## config.mk

```make
export PLATFORM = ihp-sg13g2
export DESIGN_NAME = commit_trace_buffer
export DESIGN_NICKNAME = d
export VERILOG_FILES = /design/src/rtl/commit_trace_buffer.sv
export SDC_FILE = /design/constraint.sdc
export NUM_CORES = 2
export LEC_CHECK = 0
export ABC_AREA = 1
export BUFFER_PORTS_ARGS = -buffer_cell sg13g2_buf_2
export CORE_AREA = 20 20 769 772
export CTS_CLUSTER_SIZE = 4
export DETAILED_ROUTE_END_ITERATION = 10
export DIE_AREA = 0 0 789 792
export PLACE_DENSITY = 0.62
export SYNTH_ARGS = -nofsm -noshare
export SYNTH_HDL_FRONTEND = slang
export SYNTH_SLANG_ARGS = --single-unit
```

## constraint.sdc

```tcl
create_clock -name clk -period 3.1 [get_ports clk]
set_clock_uncertainty 0.05 [all_clocks]
set_input_delay 0.465 -clock clk [delete_from_list [all_inputs] [get_ports clk]]
set_output_delay 0.465 -clock clk [all_outputs]
set_load 0.02 [all_outputs]
```

## src/rtl/commit_trace_buffer.sv

```systemverilog
// Commit monitor: tags up to CHANNELS commits per cycle and queues them in a multi-push FIFO.
// Optional macro TRACE_TIMESTAMP_EN stores a free-running cycle count with every entry.
module commit_trace_buffer #(
   parameter int CHANNELS       = 2,
   parameter int DEPTH          = 16,
   parameter int HALT_REPEAT    = 1,
   parameter int TIMEOUT_CYCLES = 100000
) (
   input  logic                      clk,
   input  logic                      reset,
   input  logic [CHANNELS-1:0]       commit_valid,
   input  logic [2*CHANNELS-1:0]     commit_kind,
   input  logic [32*CHANNELS-1:0]    commit_pc,
   input  logic [5*CHANNELS-1:0]     commit_rd,
   input  logic [32*CHANNELS-1:0]    commit_data,
   input  logic [32*CHANNELS-1:0]    commit_addr,
   input  logic [4*CHANNELS-1:0]     commit_mbe,
   input  logic                      trace_ready,
   output logic                      trace_valid,
   output logic [1:0]                trace_kind,
   output logic [4:0]                trace_rd,
   output logic [3:0]                trace_mbe,
   output logic [31:0]               trace_pc,
   output logic [31:0]               trace_data,
   output logic [31:0]               trace_addr,
   output logic [31:0]               trace_order,
   output logic [31:0]               trace_time,
   output logic [$clog2(DEPTH):0]    count,
   output logic                      overflow,
   output logic [15:0]               drop_count,
   output logic                      halt,
   output logic                      timeout
);

   localparam int AW = $clog2(DEPTH);
   localparam int PW = AW + 1;

   typedef enum logic [1:0] {KIND_REG, KIND_LOAD, KIND_STORE, KIND_BRANCH} kind_t;

   typedef struct packed {
      logic [1:0]  kind;
      logic [4:0]  rd;
      logic [3:0]  mbe;
      logic [31:0] pc;
      logic [31:0] data;
      logic [31:0] addr;
      logic [31:0] order;
`ifdef TRACE_TIMESTAMP_EN
      logic [31:0] stamp;
`endif
   } entry_t;

   entry_t        mem [DEPTH];
   logic [PW-1:0] wr_ptr, rd_ptr;
   logic [31:0]   order_ctr, rep_ctr, idle_ctr;

   logic [PW-1:0] free, n_acc, n_drop;
   logic [CHANNELS-1:0] acc;
   logic [AW-1:0] slot     [CHANNELS];
   entry_t        wr_entry [CHANNELS];
   logic [31:0]   rep_next;
   logic          halt_next;
   logic          pop;
   logic [16:0]   drop_sum;
   logic [15:0]   drop_next;
   entry_t        head;

`ifdef TRACE_TIMESTAMP_EN
   logic [31:0] cycle_ctr;

   always_ff @(posedge clk or posedge reset) begin
      if (reset) cycle_ctr <= '0;
      else       cycle_ctr <= cycle_ctr + 32'd1;
   end
`endif

   // NOTE: blocking assignments here are deliberate; n_acc, rep_next and halt_next are running
   // totals that each later channel must see already updated by the earlier ones.
   always_comb begin
      free      = PW'(DEPTH) - count;
      n_acc     = '0;
      n_drop    = '0;
      acc       = '0;
      rep_next  = rep_ctr;
      halt_next = halt;
      for (int i = 0; i < CHANNELS; i++) begin
         slot[i]           = wr_ptr[AW-1:0] + n_acc[AW-1:0];
         wr_entry[i]       = '0;
         wr_entry[i].kind  = commit_kind[2*i +: 2];
         wr_entry[i].rd    = commit_rd[5*i +: 5];
         wr_entry[i].mbe   = commit_mbe[4*i +: 4];
         wr_entry[i].pc    = commit_pc[32*i +: 32];
         wr_entry[i].data  = commit_data[32*i +: 32];
         wr_entry[i].addr  = commit_addr[32*i +: 32];
         wr_entry[i].order = order_ctr + 32'(n_acc);
`ifdef TRACE_TIMESTAMP_EN
         wr_entry[i].stamp = cycle_ctr;
`endif
         // Once halt is reached (earlier cycle or lower channel) every later event is ignored.
         if (commit_valid[i] && !halt_next &&
             !(kind_t'(commit_kind[2*i +: 2]) == KIND_REG && commit_rd[5*i +: 5] == 5'd0)) begin
            if (n_acc < free) begin
               acc[i] = 1'b1;
               n_acc  = n_acc + PW'(1);
            end else begin
               n_drop = n_drop + PW'(1);
            end
            if (kind_t'(commit_kind[2*i +: 2]) == KIND_BRANCH &&
                commit_addr[32*i +: 32] == commit_pc[32*i +: 32]) begin
               rep_next = rep_next + 32'd1;
               if (rep_next >= 32'(HALT_REPEAT)) halt_next = 1'b1;
            end else begin
               rep_next = '0;
            end
         end
      end
   end

   assign pop       = trace_ready && (count != '0);
   assign drop_sum  = {1'b0, drop_count} + 17'(n_drop);
   assign drop_next = drop_sum[16] ? 16'hFFFF : drop_sum[15:0];

   always_ff @(posedge clk or posedge reset) begin
      if (reset) begin
         wr_ptr     <= '0;
         rd_ptr     <= '0;
         count      <= '0;
         order_ctr  <= '0;
         rep_ctr    <= '0;
         halt       <= 1'b0;
         overflow   <= 1'b0;
         drop_count <= '0;
         idle_ctr   <= '0;
         timeout    <= 1'b0;
      end else begin
         wr_ptr     <= wr_ptr + n_acc;
         if (pop) rd_ptr <= rd_ptr + PW'(1);
         count      <= count + n_acc - PW'(pop);
         order_ctr  <= order_ctr + 32'(n_acc);
         rep_ctr    <= rep_next;
         halt       <= halt_next;
         drop_count <= drop_next;
         if (n_drop != '0) overflow <= 1'b1;
         if (|commit_valid)                              idle_ctr <= '0;
         else if (idle_ctr != 32'(TIMEOUT_CYCLES))       idle_ctr <= idle_ctr + 32'd1;
         if (idle_ctr == 32'(TIMEOUT_CYCLES)) timeout <= 1'b1;
      end
   end

   // NOTE: storage has no reset; pointers and count alone define which entries are live,
   // so a reset discards the contents without clearing the array.
   always_ff @(posedge clk) begin
      for (int i = 0; i < CHANNELS; i++) begin
         if (acc[i]) mem[slot[i]] <= wr_entry[i];
      end
   end

   assign trace_valid = (count != '0);
   assign head        = trace_valid ? mem[rd_ptr[AW-1:0]] : '0;
   assign trace_kind  = head.kind;
   assign trace_rd    = head.rd;
   assign trace_mbe   = head.mbe;
   assign trace_pc    = head.pc;
   assign trace_data  = head.data;
   assign trace_addr  = head.addr;
   assign trace_order = head.order;
`ifdef TRACE_TIMESTAMP_EN
   assign trace_time  = head.stamp;
`else
   assign trace_time  = '0;
`endif

endmodule

```

Word level (Yosys, flattened, before mapping)
Memories as Yosys holds them, arrays and structs flattened.
Index checks and enable logic that the tools add are counted.
Storage, ports and cells
  bits in registers: 130
  latch bits: 0
  memory bits (writable): 2224
  bits in read-only memories: 0
  output and inout bits: 196
  logic and storage cells: 86
  memories kept: 1
Operators by class
  add/subtract/negate cells: 14
  multiply operators: 0
  divide/modulo/power cells: 0
  magnitude comparators: 4
  equality and inequality tests: 6
  shifts and indexed selects: 0
  multiplexer cells: 30
  bitwise operators: 0
  reductions and logical operators: 21
Memory list
  mem: depth 16, bits a word 139, rd ports 1, clocked after Yosys merged registers in 0, wr ports 2, line 53  | entry_t mem [DEPTH];
Operator list (count)
  32-bit two-way mux: 6
  139-bit two-way mux: 1
  32-bit by 1-bit adder with 32-bit output, second input constant: 3
  32-bit by 5-bit adder with 32-bit output: 2
  32-bit equality test: 2
  32-bit by 1-bit greater-or-equal comparator with 1-bit output, second input constant: 2
  32-bit by 17-bit equality test with 1-bit output, second input constant: 1
  32-bit by 17-bit inequality test with 1-bit output, second input constant: 1
  5-bit two-way mux: 4
  1-bit two-way mux: 18
  16-bit by 5-bit adder with 17-bit output: 1
  16-bit two-way mux: 1
  5-bit by 1-bit adder with 5-bit output, second input constant: 3
  5-bit adder: 2
  5-bit logical NOT: 2
  5-bit nonzero test: 2
  1-bit logical AND: 9
  1-bit by 5-bit < comparator with 1-bit output, first input constant: 1
  5-bit < comparator: 1
  5-bit by 1-bit subtractor with 5-bit output: 1
  5-bit subtractor, first input constant: 1
  4-bit adder: 1
  2-bit equality test, second input constant: 2
  1-bit logical NOT: 4
  3 further kinds: 4

Longest topological paths before layout
  word-level depth: 11
  depth in mapped cells: 32

Worst setup path before layout
Ideal clock, no wire load.
  path type: input to register
  start point: in commit_rd[0]
  end point: reg drop_count[4]
  library setup time: 0.117 ns
  data arrival time: 2.688 ns
  required time: 2.933 ns
  setup slack: 0.245 ns
  stages: 32
  path buffers: 7
  cells stage by stage: buf_8 -> nor2_1 -> nand2_1 -> nor2_2 -> nor2_2 -> buf_8 -> inv_2 -> nor4_1 -> nand2_1 -> inv_1 -> o21ai_1 -> nand2_2 -> nor2b_2 -> buf_8 -> inv_4 -> buf_16 -> nor2_2 -> a21oi_2 -> nor3_2 -> nand2_2 -> nor2b_2 -> nand2_2 -> nor2_2 -> nand2_2 -> nor2_2 -> nand3_1 -> buf_4 -> nor3_2 -> nand4_1 -> buf_4 -> buf_16 -> nand2_2
On the way
  cells in the longest elaborated chain, start to end: 11
  elaborated cells between the ends (all ways): 16
  classes of those cells: 2 x add/sub; 1 x order compare; 6 x mux; 7 x reduce/logical
RTL lines
  start: declaration: line 14  | input logic [5*CHANNELS-1:0] commit_rd,
  5-bit logical NOT (*): line 101  | !(kind_t'(commit_kind[2*i +: 2]) == KIND_REG && commit_rd[5*i +: 5] == 5'd0)) begin
  1-bit logical AND (*): line 101
  1-bit logical NOT (*): line 101
  1-bit logical AND (*): line 100  | if (commit_valid[i] && !halt_next &&
  parallel branches: the longest is 4 deep, another holds 5-bit by 1-bit adder with 5-bit output
  5-bit two-way mux (*): line 100
  16-bit by 5-bit adder with 17-bit output (*): line 120  | assign drop_sum = {1'b0, drop_count} + 17'(n_drop);
  16-bit two-way mux (*): line 121  | assign drop_next = drop_sum[16] ? 16'hFFFF : drop_sum[15:0];
  named net drop_next[4]: line 65  | logic [15:0] drop_next;
  end signal: assignment: line 142  | drop_count <= drop_next;
  end: declaration: line 30  | output logic [15:0] drop_count,
Mark *: on every way through the listed nets, which the timed path passes.
A chain may end at the register's enable or synchronous reset.

Worst setup path in the final report
  start point: in commit_pc[11]
  end point: reg rep_ctr[21]
On the way
  cells in the longest elaborated chain, start to end: 8
  elaborated cells between the ends (all ways): 12
  classes of those cells: 1 x add/sub; 1 x eq/ne; 6 x mux; 4 x reduce/logical
RTL lines
  start: declaration: line 13  | input logic [32*CHANNELS-1:0] commit_pc,
  32-bit equality test (*): line 109  | commit_addr[32*i +: 32] == commit_pc[32*i +: 32]) begin
  1-bit logical AND (*): line 108  | if (kind_t'(commit_kind[2*i +: 2]) == KIND_BRANCH &&
  parallel branches: the longest is 5 deep, another holds 32-bit by 1-bit adder with 32-bit output
  32-bit two-way mux (*): line 100
  named net rep_next[21]: line 61  | logic [31:0] rep_next;
  end signal: assignment: line 140  | rep_ctr <= rep_next;
  end: declaration: line 55  | logic [31:0] order_ctr, rep_ctr, idle_ctr;
Marked as above.

==> run_results.csv <==
group,metric,value,unit
run_status,outcome,"complete, but fails checks",
run_status,violations,"max-fanout violations",
logic_synthesis,syn_area_per_cell,14.6,µm²
floorplanning,die_area,0.625,mm²
place,hpwl,633000,µm
clocking,clkSlewWorstSetupHoldPaths,0.02,ns
logic_synthesis,synth_ff_type,"sg13g2_dfrbpq_1",
finish,nets,20700,
global_routing,track_usage,0.163,
power_and_ir_drop,power.net_switching,31.2,mW
global_routing,number_of_antenna_violations_at_the_first_check_in_global_routing,65,
place,io_buffers,382,
setup_path,critPathArrivalTime,3.44,ns
setup_path,end_kind,"register",
global_routing,first_pass_grt_wire_length,1140000,µm
setup_path,ff2ff_path_depth,29,
sta,grt_setup_unrepaired,"yes",
sta,final_period_minus_worst_setup_slack,3.09,ns
logic_synthesis,post_synth_inst_count,15600,
sta,fmaxAchievable,323,MHz
logic_synthesis,synth_seq_cells,2352,
sta,maxSlewHeadroom,0.739,
power_and_ir_drop,p_comb_frac,0.205,
drt,routedLengthmetal2,352000,µm
drt,dr.first_iter.drc_count,12400,
clocking,worst_skew_pair.late_latency,0.55,ns
clocking,cts-buffers-inserted,785,
floorplanning,effective_utilization_at_floorplan,0.409,
global_routing,via_count_of_the_first_global_routing_pass,129000,
sta,worst-slew-pin-transition,0.655,ns
drt,wl_metal3,385000,µm
floorplanning,design.portCount,415,
setup_path,worst_ep_required_time,3.45,ns
power_and_ir_drop,power_per_cell_area,379,mW/mm²
drt,avgViaCountPerCell,6.60,
sta,report.final.hold_viol_count,0,
clocking,h-tree-depth,7,
finish,final_layout_size_suffix_gt1_frac,0.140,
setup_path,timing_worst_setup_path_type,"in2reg",
sta,number_of_max_fanout_violations_in_the_final_report,4,
setup_path,crit_path_start_kind,"input pin",
floorplanning,fp.dieW,789,µm
sta,finalSetupViolCount,0,
floorplanning,core_ar,0.560,mm²
global_routing,maximum_number_of_pins_on_one_net_before_global_route_repair,17,
clocking,tritoncts_num_sinks,2352,
floorplanning,chipHeight,792,µm
drt,wl_metal4,78200,µm
finish,syn_to_final_growth,35.9,%
drt,drt_pre_antenna_iters,7,
finish,layout_commonest_cell,"sg13g2_o21ai_1",
sta,maxSlewViolCount,0,
drt,detail-route-antenna-nets,0,
global_routing,globalRouteOverflowTotal,0,
drt,detailroute.via_count,136000,
finish,final_design_instance_area_without_fill,0.311,mm²
drt,drt-wirelength-per-cell,40.1,µm
min_path,min_to,"mem[14][115]$_DFFE_PP_",
floorplanning,num_rows,198,
setup_path,worst_path_max_delay_cell,"sg13g2_dlygate4sd3_1",
place,numPlacedInstances,19600,
setup_path,ff2ff_setup_slack,0.18,ns
min_path,holdPathStages,3,
floorplanning,tapcell.inserted,0,
clocking,cts-root-to-sink-buffers,5,
sta,period_share,0.998,
power_and_ir_drop,ir_drop,14.2,mV
power_and_ir_drop,clkPwrFrac,0.453,
power_and_ir_drop,reported_leakage_power,18100,nW
setup_path,timing.critical_path.mode_cell,"sg13g2_buf_1",
finish,instances_no_fill,20600,
power_and_ir_drop,internal_power,86.6,mW
logic_synthesis,synth-warning-count,1,
logic_synthesis,seq_total_area_yosys,0.503,
power_and_ir_drop,p_seq_frac,0.342,
logic_synthesis,total_standard_cell_area_after_synthesis,0.229,mm²
setup_path,crit_path_max_fanout,5,
setup_path,timing.critical_path.max_delay_family,"simple AND/OR/NAND/NOR gates",
finish,fin_util,0.555,
drt,route.detailed.drc,0,
logic_synthesis,ys_types,40,
setup_path,crit-reg2reg-capture,"mem[7][23]$_DFFE_PP_",
setup_path,cpPeakStageDelay,0.36,ns
clocking,cts.root.buffer_cell,"sg13g2_buf_16",
min_path,hold_path_class,"in2reg",
setup_path,crit-reg2reg-launch,"count[1]$_DFF_PP0_",
power_and_ir_drop,switching_share,0.265,
min_path,hold_path_startpoint,"commit_pc[51]",
drt,sum_of_routed_wire_length_over_all_layers,824000,µm
setup_path,timing.critical_path.buf_inv,13,
place,gpl_congestion,0.567,
flow_run,max-cap-violations,0,
finish,layout_common_cells,"sg13g2_o21ai_1, sg13g2_dfrbpq_1, sg13g2_tiehi",
place,postPlaceCellArea,0.270,mm²
clocking,tritoncts,"built",
-- registers in the layout, summed over array words and instances (netlist names) --
signal	count
count	5
drop_count	16
halt	1
idle_ctr	32
mem	2224
order_ctr	32
overflow	1
rd_ptr	4
rep_ctr	32
timeout	1
wr_ptr	4
-- timing repair --
item,4_1_cts,5_1_grt
endpoints found under the hold margin,112,1
hold buffers,103,1
cloned,0,0
setup endpoints to repair,136,397
resized for setup,167,195
setup buffers,2,29
pin swaps,3,33
-- synth_stat cells (4+ instances only) --
master           number  area share
sg13g2_nor2_1       438       0.014
sg13g2_buf_4        112      0.0071
sg13g2_dfrbpq_1    2352        0.50
sg13g2_o21ai_1     2631        0.10
sg13g2_nor2b_1       40      0.0016
sg13g2_nand2b_1     146      0.0058
sg13g2_inv_4          4     0.00019
sg13g2_nor3_1       101      0.0040
sg13g2_and3_1         6     0.00033
sg13g2_nor4_1        41      0.0019
sg13g2_a22oi_1     2057       0.097
sg13g2_a21o_1        11     0.00061
sg13g2_and2_1         7     0.00028
sg13g2_buf_8         17      0.0018
sg13g2_a221oi_1      70      0.0044
sg13g2_nand2_2       31      0.0015
sg13g2_nand3b_1      17     0.00094
sg13g2_nor3_2        16      0.0011
sg13g2_inv_1       2181       0.052
sg13g2_xor2_1        20      0.0013
sg13g2_nand3_1     1046       0.041
sg13g2_nand2_1     1035       0.033
sg13g2_a21oi_1     1276       0.051
sg13g2_nor2b_2        4     0.00022
sg13g2_nor2_2        24      0.0011
sg13g2_xnor2_1      105      0.0067
sg13g2_inv_2         15     0.00048
sg13g2_buf_1       1429       0.045
sg13g2_buf_2        360       0.014
sg13g2_nand4_1       39      0.0019
-- worst min-delay path: cells and delay by family --
| family | cells | cell delay [ns] |
|---|---|---|
| AOI/OAI and AO/OA | 2 | 0.14 |
| buffers and inverters | 1 | 0.12 |
-- per-stage QoR --
stage | total power [mW] | hold slack [ns] | setup WS, ns | setup TNS (ns)
4_1_cts | 117 | 0.00215 | 0.000657 | 0
5_1_grt | 121 | 0.0137 | -0.0296 | -0.408
3_3_place_gp | 63.3 | 0.224 | -0.566 | -631.35
2_1_floorplan | 52.4 | 0.212 | 0.188 | 0
6_report | 118 | 0.177 | 0.00613 | 0
3_5_place_dp | 63.4 | 0.225 | -0.551 | -599.64
-- routing by layer --
metal   part of all wire  global-route usage  vias up
Metal1                 -                   -    63000
Metal2              0.43               0.355    63900
Metal3              0.47               0.279     8337
Metal4             0.095              0.0179      515
Metal5             0.011             0.00539        -
-- cell families after synthesis --
logic type | after synthesis | share of synthesized area
AO/OA/AOI/OAI | 6048 | 0.258
XOR/XNOR | 125 | 0.00793
buffers and inverters | 4122 | 0.122
flip-flops | 2352 | 0.503
multiplexers | 1 | 0.0000793
other | 2 | 0.0000634
AND/OR/NAND/NOR | 2999 | 0.109
-- worst max path at each step --
stage / startpoint / endpoint / slack (ns) / depth (start not counted)
after global placement: commit_kind[0] / mem[13][17]$_DFFE_PP_ / -0.57 / 24
after CTS: rd_ptr[0]$_DFFE_PP0P_ / trace_order[4] / 0.0007 / 12
after detailed placement: commit_kind[1] / mem[13][17]$_DFFE_PP_ / -0.55 / 24
after floorplan: reset / count[0]$_DFF_PP0_ / 0.19 / 1
after global routing: rep_ctr[17]$_DFF_PP0_ / drop_count[5]$_DFF_PP0_ / -0.03 / 25
final: commit_pc[11] / rep_ctr[21]$_DFF_PP0_ / 0.006 / 29
-- power by group through the flow --
stage	registers (mW)	clock network [mW]	logic (mW)
detailed placement	40.5	0	22.9
global route	40.4	54.6	26.1
floorplan	40.4	0	12.0
finish	40.3	53.4	24.1
global placement	40.5	0	22.8
CTS	40.3	53.1	23.5
-- cell type report --
cell class / count / area, µm²
Antenna cell: 16 / 87.1
Tie cell: 2256 / 16400
Sequential cell: 2352 / 115000
Timing Repair Buffer: 3722 / 43200
Clock buffer: 837 / 38000
Fill cell: 30300 / 249000
Multi-Input combinational cell: 9173 / 86300
Inverter: 2201 / 12100
Note: power is estimated with default switching activity, not from simulation.
